## config.mk

```make
export PLATFORM = ihp-sg13g2
export DESIGN_NAME = arbiter_rr_burst
export DESIGN_NICKNAME = d
export VERILOG_FILES = /design/src/rtl/arbiter_rr_burst.sv
export SDC_FILE = /design/constraint.sdc
export NUM_CORES = 1
export LEC_CHECK = 0
export BUFFER_PORTS_ARGS = -buffer_cell sg13g2_buf_2
export CAP_MARGIN = 20
export CORE_AREA = 18 18 148 112
export CTS_CLUSTER_SIZE = 5
export DETAILED_ROUTE_END_ITERATION = 10
export DIE_AREA = 0 0 166 130
export PLACE_DENSITY = 0.7
export SYNTH_ARGS = -nofsm -noshare
export SYNTH_HDL_FRONTEND = slang
export SYNTH_SLANG_ARGS = --single-unit
```

## constraint.sdc

```tcl
create_clock -name clkSYS -period 1.2 [get_ports clkSYS]
set_clock_uncertainty 0.05 [all_clocks]
set_input_delay 0.12 -clock clkSYS [delete_from_list [all_inputs] [get_ports clkSYS]]
set_output_delay 0.12 -clock clkSYS [all_outputs]
set_load 0.03 [all_outputs]
```

## src/rtl/arbiter_rr_burst.sv

```systemverilog
// Round-robin memory arbiter: single reads and fixed-length write bursts.
// Define ARBITER_RR_PRI0_EN to give requester 0 absolute priority at each arbitration.
module arbiter_rr_burst #(
   parameter int AN    = 24,
   parameter int DN    = 16,
   parameter int N     = 4,
   parameter int IN    = 2,
   parameter int BURST = 8
) (
   input  logic            clkSYS,
   input  logic            n_reset,
   input  logic [N-1:0]    req,
   input  logic [N-1:0]    req_wr,
   input  logic [N*AN-1:0] req_addr,
   input  logic [N*DN-1:0] req_data,
   output logic [N-1:0]    req_ack,
   output logic [N-1:0]    rd_valid,
   output logic            mem_req,
   output logic            mem_wr,
   output logic [AN-1:0]   mem_addr,
   output logic [DN-1:0]   mem_data,
   output logic [IN-1:0]   mem_id,
   input  logic            mem_ack,
   input  logic            mem_valid,
   input  logic [IN-1:0]   mem_rid
);

   localparam int CW = $clog2(BURST) + 1;

   typedef enum logic [1:0] {IDLE, READ, WRITE} state_t;

   state_t        state, state_nxt;
   logic [IN-1:0] gnt, gnt_nxt;
   logic [IN-1:0] ptr, ptr_nxt;
   logic [CW-1:0] cnt, cnt_nxt;
   logic [IN-1:0] winner;
   logic [IN-1:0] cand;
   logic          found;
   logic [IN-1:0] gnt_inc;

   always_ff @(posedge clkSYS or negedge n_reset) begin
      if (!n_reset) begin
         state <= IDLE;
         gnt   <= '0;
         ptr   <= '0;
         cnt   <= '0;
      end else begin
         state <= state_nxt;
         gnt   <= gnt_nxt;
         ptr   <= ptr_nxt;
         cnt   <= cnt_nxt;
      end
   end

   // Scan from ptr upward, wrapping at N; the first active request wins.
   always_comb begin
      found  = 1'b0;
      winner = '0;
      cand   = '0;
      for (int k = 0; k < N; k++) begin
         cand = IN'((int'(ptr) + k) % N);
         if (!found && req[cand]) begin
            found  = 1'b1;
            winner = cand;
         end
      end
`ifdef ARBITER_RR_PRI0_EN
      if (req[0]) begin
         found  = 1'b1;
         winner = '0;
      end
`else
`endif
   end

   assign gnt_inc = (int'(gnt) == N - 1) ? '0 : gnt + IN'(1);

   always_comb begin
      state_nxt = state;
      gnt_nxt   = gnt;
      ptr_nxt   = ptr;
      cnt_nxt   = cnt;
      case (state)
         IDLE: begin
            if (found) begin
               gnt_nxt   = winner;
               cnt_nxt   = '0;
               state_nxt = req_wr[winner] ? WRITE : READ;
            end
         end
         READ: begin
            if (mem_ack) begin
               state_nxt = IDLE;
               ptr_nxt   = gnt_inc;
            end
         end
         WRITE: begin
            // The grant stays put until all BURST words are acked, even if req drops.
            if (mem_ack) begin
               cnt_nxt = cnt + CW'(1);
               if (cnt == CW'(BURST - 1)) begin
                  state_nxt = IDLE;
                  ptr_nxt   = gnt_inc;
               end
            end
         end
         default: state_nxt = IDLE;
      endcase
   end

   always_comb begin
      req_ack  = '0;
      mem_req  = 1'b0;
      mem_wr   = 1'b0;
      mem_id   = '0;
      mem_addr = req_addr[int'(gnt)*AN +: AN];
      mem_data = req_data[int'(gnt)*DN +: DN];
      if (state != IDLE) begin
         mem_req      = req[gnt];
         mem_wr       = req_wr[gnt];
         mem_id       = gnt;
         req_ack[gnt] = mem_ack;
      end
   end

   always_comb begin
      rd_valid = '0;
      for (int i = 0; i < N; i++) begin
         rd_valid[i] = mem_valid && (mem_rid == IN'(i));
      end
   end

endmodule

```

==> results of run 1 <==
[per-stage QoR]
step	util [%]	setup WS, ns	cell area (um^2)	std cells
floorplan	-	0.0559	2880	130
CTS	43.7	0.00760	5140	367
global route	43.9	0.00203	5160	367
global placement	43.3	0.0545	5090	364
detailed placement	43.3	0.0378	5090	364
finish	43.9	0.0353	5160	367
[registers in the layout, indices dropped and copies added, names as in the netlist]
name,cells
gnt,2
ptr,2
cnt,4
state,2
[routing by layer]
| metal | global-route usage (%) | share of wire, % |
|---|---|---|
| Metal4 | 0 | 1.1 |
| Metal5 | 0 | 0 |
| Metal3 | 13.5 | 48 |
| Metal2 | 19.3 | 51 |
[critical path, cell delays in order (launching register included)]
cell,delay (ns)
dfrbpq_2,0.20
mux2_1,0.16
a221oi_1,0.23
mux4_1,0.30
a21o_1,0.11
[worst min-delay path by stage]
| stage | start | end | slack (ns) |
|---|---|---|---|
| final | n_reset | ptr[1]$_DFFE_PN0P_ | 0.08 |
| after CTS | n_reset | ptr[0]$_DFFE_PN0P_ | 0.08 |
| after global placement | cnt[2]$_DFFE_PN0P_ | cnt[2]$_DFFE_PN0P_ | 0.24 |
| after detailed placement | n_reset | ptr[0]$_DFFE_PN0P_ | 0.25 |
| after floorplan | n_reset | cnt[0]$_DFFE_PN0P_ | 0.17 |
| after global routing | n_reset | ptr[0]$_DFFE_PN0P_ | 0.07 |
[what timing repair did]
item / in CTS / in global routing
gates resized for setup: 4 / 6
hold buffers: 0 / 0
endpoints found under the setup margin: 10 / 14
pin swaps: 0 / 3
[synth_stat cells (4+ instances only)]
cell type  number
mux2_1          4
nor2b_1         4
nand2b_1        4
and2_1          5
inv_1           7
mux4_1         43
dfrbpq_1       10
nor2_1          6
nand2_1         5
o21ai_1        10
buf_1           4
buf_2           6
[logic make-up after synthesis]
| family | after synthesis | share of synthesized area, % |
|---|---|---|
| AOI/OAI and AO/OA | 16 | 5.67 |
| xor gates and xnor gates | 2 | 1.01 |
| muxes | 48 | 60.2 |
| DFF | 10 | 17.0 |
| buffers and inverters | 18 | 4.73 |
| and+or+nand+nor | 36 | 11.4 |
[layout make-up]
| type | count | share of cell area, % |
|---|---|---|
| inverters | 7 | 0.774 |
| multi-input cells | 102 | 43.7 |
| repair buffers | 245 | 45.1 |
| clock buffers | 3 | 0.844 |
| flip-flops and latches | 10 | 9.57 |
[power by group]
part	internal, uW	switching, uW
combinational	2160	1840
clock	91.7	71.9
sequential	627	84.4
total	2880	2000
==> impl_metrics.env, run 1 <==
export IMPL_yosys_warnings=1
export IMPL_antenna_found_initial=0
export IMPL_relSlewSlack_pct=90.4
export IMPL_end_kind="flop"
export IMPL_drv_slew=0
export IMPL_grt_pass1_vias=2280
export IMPL_max_freq_mhz=859
export IMPL_dieArea_um2=21600
export IMPL_r2r_end="state[1]$_DFFE_PN0P_"
export IMPL_crit_type="reg -> reg"
export IMPL_clkSinkCount=10
export IMPL_cts_root_buf="buf_4"
export IMPL_multiInputGateArea_um2=2250
export IMPL_synth_top_area_cell="mux4_1"
export IMPL_cts_setup_buffers=0
export IMPL_dr_wl_metal3_um=6430
export IMPL_drv_fanout=0
export IMPL_final_hold_violation_count=0
export IMPL_ys_types=26
export IMPL_routed_via_density=5.62
export IMPL_coreArea_um2=11800
export IMPL_finalSetupViolCount=0
export IMPL_cts_buffer_depth=2
export IMPL_seq_area_um2=494
export IMPL_cp_arrival_ns=1.17
export IMPL_status="finished clean"
export IMPL_irDropWorstVdd_uv=10300
export IMPL_wl_metal2_um=6920
export IMPL_synthCells=130
export IMPL_clkLatencyLatePin_ns=0.17
export IMPL_area_growth_pct=79.2
export IMPL_drc_errors=0
export IMPL_ff2ff_setup_slack_ns=0.04
export IMPL_hold_path_class="in -> async"
export IMPL_htreeDepth=1
export IMPL_routed_wl_um=13500
export IMPL_rsz0062_at_grt="false"
export IMPL_grtUsageTotal_pct=8.03
export IMPL_drive_gt1_share_pct=67.6
export IMPL_grt_start_max_net_pins=9
export IMPL_max_cap_violations=0
export IMPL_avgSynthCellArea_um2=22.1
export IMPL_synth_area_leaders="mux4_1 (57%), dfrbpq_1 (17%), o21ai_1 (3.2%)"
export IMPL_crit_end="state[1]$_DFFE_PN0P_"
export IMPL_finalHoldWorstSlack_ns=0.0782
export IMPL_reg2regPathDepth=4
export IMPL_rows=24
export IMPL_synth_nets=304
export IMPL_grt_overflow=0
export IMPL_synth_top_area_share_pct=56.9
export IMPL_required_ns=1.20
export IMPL_globalplace_congestion=0.658
export IMPL_antenna_cells=0
export IMPL_die_x_um=166
export IMPL_wl_per_cell_um=36.8
export IMPL_post_route_min_period_ns=1.16
export IMPL_tapCellCount=0
export IMPL_io_buffers=225
export IMPL_vias=2064
export IMPL_hpwl_um=12500
export IMPL_nets=543
export IMPL_synthFlopType="dfrbpq_1"
export IMPL_cts_buffers=3
export IMPL_initialDrtViolationCount=92
export IMPL_fill_cells=704
export IMPL_fin_setup_tns_ns=0
export IMPL_wl_metal4_um=142
export IMPL_powerDensity_nw_per_um2=947
export IMPL_r2r_start="ptr[1]$_DFFE_PN0P_"
export IMPL_tightest_slew_ns=0.240
export IMPL_synth_seq_area_share_pct=17.0
export IMPL_syn_cell_area_um2=2880
export IMPL_initial_core_util_pct=24.5
export IMPL_ant_nets=0
export IMPL_grt_pass1_wl_um=19200
export IMPL_path_max_fanout=2
export IMPL_leakagePower_uw=0.457
export IMPL_critPathLaunch="ptr[1]$_DFFE_PN0P_"
export IMPL_final_common_cell="buf_2"
export IMPL_clk_pin_slew_worst_paths_ns=0.04
export IMPL_mostFrequentLayoutCells="buf_2 (232), mux4_1 (43), o21ai_1 (10), dfrbpq_1 (8), buf_8 (7)"
export IMPL_finalPower_uw=4880
export IMPL_cts_tree="built"
export IMPL_die_y_um=130
export IMPL_firstDrtPassIters=4
export IMPL_ys_ff_latch=10
export IMPL_period_share_pct=97.1
export IMPL_critPathLaunchType="flop"
export IMPL_io_pins=226
Note: power is estimated with default switching activity, not from simulation.
==> run 2, diff against run 1 <==
--- a/config.mk
+++ b/config.mk
@@ -7,10 +7,11 @@
 export LEC_CHECK = 0
 export BUFFER_PORTS_ARGS = -buffer_cell sg13g2_buf_2
 export CAP_MARGIN = 20
-export CORE_AREA = 18 18 148 112
+export CORE_AREA = 30 30 160 124
+export CTS_BUF_LIST = sg13g2_buf_8
 export CTS_CLUSTER_SIZE = 5
 export DETAILED_ROUTE_END_ITERATION = 10
-export DIE_AREA = 0 0 166 130
+export DIE_AREA = 0 0 190 154
 export PLACE_DENSITY = 0.7
 export SYNTH_ARGS = -nofsm -noshare
 export SYNTH_HDL_FRONTEND = slang
==> run 2 against run 1 <==
  * Critical path depth is the same
  * Cell count grew 0.27%
  * Clock-buffer cell count is the same
  * Design area shrank 0.67%
  * Utilization shrank 0.29 points
  * First-iteration DRC count grew 2.2%
  * Maximum frequency grew 0.96%
  * Clock power grew 63%
  * Sequential share of layout area is essentially flat
  * Global-route usage shrank 1.1 points
  * Largest power group unchanged
==> impl_metrics.env, run 2 (synthesized netlist as in run 1, its figures left out) <==
export IMPL_initialDrtViolationCount=94
export IMPL_relSlewSlack_pct=90.5
export IMPL_vias=2138
export IMPL_powerDensity_nw_per_um2=962
export IMPL_grt_start_max_net_pins=9
export IMPL_antenna_found_initial=0
export IMPL_rows=24
export IMPL_io_pins=226
export IMPL_place_area_um2=5020
export IMPL_status="finished clean"
export IMPL_clkSinkCount=10
export IMPL_ant_nets=0
export IMPL_largest_reg_flops=4
export IMPL_finalSetupViolCount=0
export IMPL_hpwl_um=15100
export IMPL_grtUsageTotal_pct=6.97
export IMPL_irDropWorstVdd_uv=13600
export IMPL_grt_overflow=0
export IMPL_drive_gt1_share_pct=65.8
export IMPL_max_freq_mhz=867
export IMPL_tightest_slew_ns=0.238
export IMPL_largest_register="cnt"
export IMPL_final_hold_violation_count=0
export IMPL_max_cap_violations=0
export IMPL_mostFrequentLayoutCells="buf_2 (233), mux4_1 (43), o21ai_1 (10), dfrbpq_1 (10), buf_1 (8)"
export IMPL_cts_buffer_depth=2
export IMPL_initial_core_util_pct=24.5
export IMPL_drv_slew=0
export IMPL_wl_metal2_um=8350
export IMPL_pre_cts_slack_ns=0.0121
export IMPL_multiInputGateArea_um2=2250
export IMPL_coreArea_um2=11800
export IMPL_worst_slack_ns=0.0464
export IMPL_die_x_um=190
export IMPL_clk_pin_slew_worst_paths_ns=0.03
export IMPL_dieArea_um2=29300
export IMPL_wl_per_cell_um=43.8
export IMPL_path_max_fanout=8
export IMPL_drv_fanout=0
export IMPL_antenna_cells=0
export IMPL_leakagePower_uw=0.454
export IMPL_dr_wl_metal3_um=7470
export IMPL_end_kind="output port"
export IMPL_final_util_pct=43.6
export IMPL_required_ns=1.03
export IMPL_fill_cells=721
export IMPL_cts_tree="built"
export IMPL_seq_area_um2=490
export IMPL_io_buffers=225
export IMPL_grt_pass1_vias=2245
export IMPL_nets=544
export IMPL_finalPower_uw=4920
export IMPL_tapCellCount=0
export IMPL_cts_root_buf="buf_8"
export IMPL_cp_arrival_ns=0.98
export IMPL_routed_wl_um=16100
export IMPL_post_route_min_period_ns=1.15
export IMPL_drc_errors=0
export IMPL_wl_metal4_um=311
export IMPL_area_growth_pct=78.0
export IMPL_final_common_cell="buf_2"
export IMPL_routed_via_density=5.81
export IMPL_critPathLaunchType="flop"
export IMPL_clkLatencyLatePin_ns=0.12
export IMPL_firstDrtPassIters=5
export IMPL_globalplace_congestion=0.653
export IMPL_fin_setup_tns_ns=0
export IMPL_grt_pass1_wl_um=21300
export IMPL_final_area_um2=5120
export IMPL_htreeDepth=1
export IMPL_cts_buffers=3
export IMPL_die_y_um=154
export IMPL_hold_path_class="in -> async"
export IMPL_crit_type="reg -> out"
export IMPL_period_share_pct=96.1
==> run 2: critical path: stages, from the launching register on <==
cell and delay, ns:
dfrbpq_1 0.22, buf_8 0.12, buf_4 0.15, mux4_1 0.24, buf_2 0.13
==> run 2: final timing paths <==
check                              startpoint                    to  slack, ns  cells after the start
max                        gnt[1]$_DFFE_PN0P_           mem_addr[7]       0.05                      4
min                                   n_reset    gnt[1]$_DFFE_PN0P_       0.16                      1
max reg2reg                ptr[1]$_DFFE_PN0P_  state[1]$_DFFE_PN0P_       0.08                      5
min reg2reg                cnt[2]$_DFFE_PN0P_    cnt[2]$_DFFE_PN0P_       0.25                      1
max in group asynchronous             n_reset    cnt[1]$_DFFE_PN0P_       0.71                      2
min in group clkSYS                   mem_ack    cnt[2]$_DFFE_PN0P_       0.17                      3
==> run 2: repair_timing <==
| action | CTS | global route |
|---|---|---|
| gates resized for setup | 2 | 2 |
| setup buffers | 0 | 2 |
| pin swaps | 0 | 1 |
| endpoints found under the setup margin | 6 | 6 |
| hold buffers | 0 | 0 |
==> run 2: area by class of cell <==
cell class,count,share of cell area (%)
timing repair buffer,246,44.4
multi-input combinational,102,44.0
sequential,10,9.56
clock buffer,3,1.38
inverter,7,0.744
==> run 2: layer usage <==
layer | global-route usage (%) | part of all wire (%) | vias up
Metal5 | 0 | 0 | -
Metal4 | 0.0910 | 1.9 | 0
Metal3 | 11.4 | 46 | 41
Metal2 | 17.0 | 52 | 1021
Metal1 | - | - | 1076
==> run 2: through the flow <==
stage	instances	hold slack (ns)
after floorplan	130	0.167
after global placement	363	0.244
after detailed placement	363	0.248
after CTS	366	0.152
after global routing	368	0.154
final	368	0.156
==> run 2: report_power, final <==
part	switching, uW	internal [uW]
Combinational	1870	2080
Sequential	79.1	623
Clock	83.1	184
Total	2030	2890
==> run 3, diff against run 2 <==
--- a/config.mk
+++ b/config.mk
@@ -7,12 +7,14 @@
 export LEC_CHECK = 0
 export BUFFER_PORTS_ARGS = -buffer_cell sg13g2_buf_2
 export CAP_MARGIN = 20
-export CORE_AREA = 30 30 160 124
+export CELL_PAD_IN_SITES_DETAIL_PLACEMENT = 1
+export CELL_PAD_IN_SITES_GLOBAL_PLACEMENT = 1
+export CORE_AREA = 30 30 165 128
 export CTS_BUF_LIST = sg13g2_buf_8
 export CTS_CLUSTER_SIZE = 5
 export DETAILED_ROUTE_END_ITERATION = 10
-export DIE_AREA = 0 0 190 154
-export PLACE_DENSITY = 0.7
+export DIE_AREA = 0 0 195 158
+export PLACE_DENSITY = 0.9
 export SYNTH_ARGS = -nofsm -noshare
 export SYNTH_HDL_FRONTEND = slang
 export SYNTH_SLANG_ARGS = --single-unit
==> run 3 against run 2 <==
  * First-iteration DRC count increased by 62%
  * Sequential share of layout area about the same
  * Non-clock buffer count increased by 1
  * Sequential cell count unchanged
  * Clock-buffer cell count unchanged
  * Design area increased by 0.11%
  * Maximum frequency decreased by 0.15%
  * Critical path type unchanged
==> impl_metrics.env, run 3 (synthesized netlist as in run 1, its figures left out) <==
export IMPL_routed_wl_um=17200
export IMPL_finalSetupViolCount=0
export IMPL_relSlewSlack_pct=90.9
export IMPL_grt_pass1_vias=2313
export IMPL_tapCellCount=0
export IMPL_largest_reg_flops=4
export IMPL_irDropWorstVdd_uv=4490
export IMPL_drv_fanout=0
export IMPL_firstDrtPassIters=4
export IMPL_grt_overflow=0
export IMPL_hpwl_um=16100
export IMPL_grt_start_max_net_pins=9
export IMPL_grtUsageTotal_pct=7.17
export IMPL_critPathTopFamily="buffers and inverters"
export IMPL_final_common_cell="buf_2"
export IMPL_io_buffers=225
export IMPL_cts_buffer_depth=2
export IMPL_clk_pin_slew_worst_paths_ns=0.03
export IMPL_max_freq_mhz=866
export IMPL_period_share_pct=96.3
export IMPL_place_area_um2=5040
export IMPL_grt_pass1_wl_um=22800
export IMPL_wl_per_cell_um=46.6
export IMPL_post_route_min_period_ns=1.16
export IMPL_path_max_fanout=7
export IMPL_drc_errors=0
export IMPL_routed_via_density=5.76
export IMPL_dieArea_um2=30800
export IMPL_max_cap_violations=0
export IMPL_crit_chain="buf_8 -> buf_1 -> mux4_1 -> buf_2"
export IMPL_die_x_um=195
export IMPL_reg2regPathDepth=7
export IMPL_cts_tree="built"
export IMPL_slowest_stage="mux4_1"
export IMPL_clkSinkCount=10
export IMPL_io_pins=226
export IMPL_final_hold_violation_count=0
export IMPL_rsz0062_at_grt="true"
export IMPL_antenna_cells=0
export IMPL_r2r_start="ptr[1]$_DFFE_PN0P_"
export IMPL_crit_type="reg -> out"
export IMPL_leakagePower_uw=0.474
export IMPL_ant_nets=0
export IMPL_globalplace_congestion=0.672
export IMPL_ff2ff_setup_slack_ns=0.05
export IMPL_r2r_end="state[1]$_DFFE_PN0P_"
export IMPL_die_y_um=158
export IMPL_drv_slew=0
export IMPL_vias=2127
export IMPL_cts_hold_fix_buffers=0
export IMPL_cp_arrival_ns=0.99
export IMPL_clkLatencyLatePin_ns=0.12
export IMPL_htreeDepth=1
export IMPL_initialDrtViolationCount=152
export IMPL_antenna_found_initial=0
export IMPL_initial_core_util_pct=22.7
export IMPL_fill_cells=933
export IMPL_coreArea_um2=12700
export IMPL_status="finished clean"
export IMPL_max_stage_delay_ns=0.27
export IMPL_area_growth_pct=78.2
export IMPL_critPathBufInv=3
export IMPL_hold_path_class="in -> async"
export IMPL_rows=25
export IMPL_tightest_slew_ns=0.227
export IMPL_critPathLaunchType="flop"
export IMPL_final_area_um2=5130
export IMPL_largest_register="cnt"
export IMPL_end_kind="output port"
export IMPL_required_ns=1.03
export IMPL_drive_gt1_share_pct=65.0
export IMPL_mostFrequentLayoutCells="buf_2 (229), mux4_1 (43), buf_1 (11), o21ai_1 (10), dfrbpq_1 (10)"
export IMPL_finalPower_uw=4960
export IMPL_cts_buffers=3
export IMPL_nets=545
export IMPL_cts_root_buf="buf_8"
export IMPL_powerDensity_nw_per_um2=968
==> run 3: cell count changes in the layout (fill, tap and decap cells not counted) <==
cell and change:
buf_2 -4, buf_1 +3, buf_4 +3, buf_8 -1
==> run 3: report_power, final <==
| group | internal (uW) | switching (uW) | total [uW] |
|---|---|---|---|
| clock | 184 | 87.6 | 272 |
| sequential | 623 | 82.9 | 706 |
| combinational | 2090 | 1900 | 3980 |
==> run 3: metal layers <==
metal | global-route usage [%] | vias to the layer above | routed length [um] | part of all wire [%]
Metal1 | - | 1081 | - | -
Metal2 | 17.6 | 1006 | 9040 | 53
Metal3 | 11.7 | 40 | 7860 | 46
Metal4 | 0.177 | 0 | 292 | 1.7
Metal5 | 0 | - | 0 | 0
==> run 3: worst register-to-register path: stages, from the launching register on <==
cell	delay [ns]
dfrbpq_1	0.18
buf_1	0.09
nand2_1	0.06
a21oi_1	0.08
a221oi_1	0.09
buf_2	0.13
mux4_1	0.25
a21o_1	0.12
==> run 3: worst max-delay path by stage <==
stage                                   from                   end  slack (ns)  depth (start not counted)
after CTS                 gnt[1]$_DFFE_PN0P_            req_ack[2]        0.03                          5
after detailed placement  ptr[1]$_DFFE_PN0P_  state[1]$_DFFE_PN0P_       -0.03                          4
after floorplan           ptr[1]$_DFFE_PN0P_  state[1]$_DFFE_PN0P_        0.06                          4
after global placement    ptr[1]$_DFFE_PN0P_  state[1]$_DFFE_PN0P_        0.03                          4
final                     gnt[1]$_DFFE_PN0P_          mem_addr[11]        0.04                          4
after global routing      gnt[1]$_DFFE_PN0P_           mem_addr[5]      -0.001                          4
==> run 3: cell type report <==
| class | count | area [um^2] | area share, % |
|---|---|---|---|
| clock buffer | 3 | 70.8 | 1.38 |
| inverter | 7 | 38.1 | 0.743 |
| multi-input combinational | 102 | 2250 | 43.9 |
| sequential | 10 | 490 | 9.55 |
| timing repair buffer | 247 | 2280 | 44.4 |
==> run 3: timing repair <==
item | in CTS | in global routing
gates resized for setup | 1 | 1
setup buffers | 1 | 0
gates cloned | 0 | 0
pin swaps | 1 | 0
setup endpoints to repair | 3 | 3
hold endpoints to repair | 0 | 0
==> run 3: metrics by stage <==
stage | util [%] | setup WS [ns] | instances | hold slack [ns] | setup TNS [ns]
detailed placement | 39.7 | -0.0285 | 365 | 0.263 | -0.0477
global placement | 39.7 | 0.0277 | 365 | 0.245 | 0
global route | 40.4 | -0.00122 | 369 | 0.180 | -0.00122
CTS | 40.3 | 0.0251 | 369 | 0.176 | 0
floorplan | - | 0.0559 | 130 | 0.167 | 0
finish | 40.4 | 0.0447 | 369 | 0.174 | 0
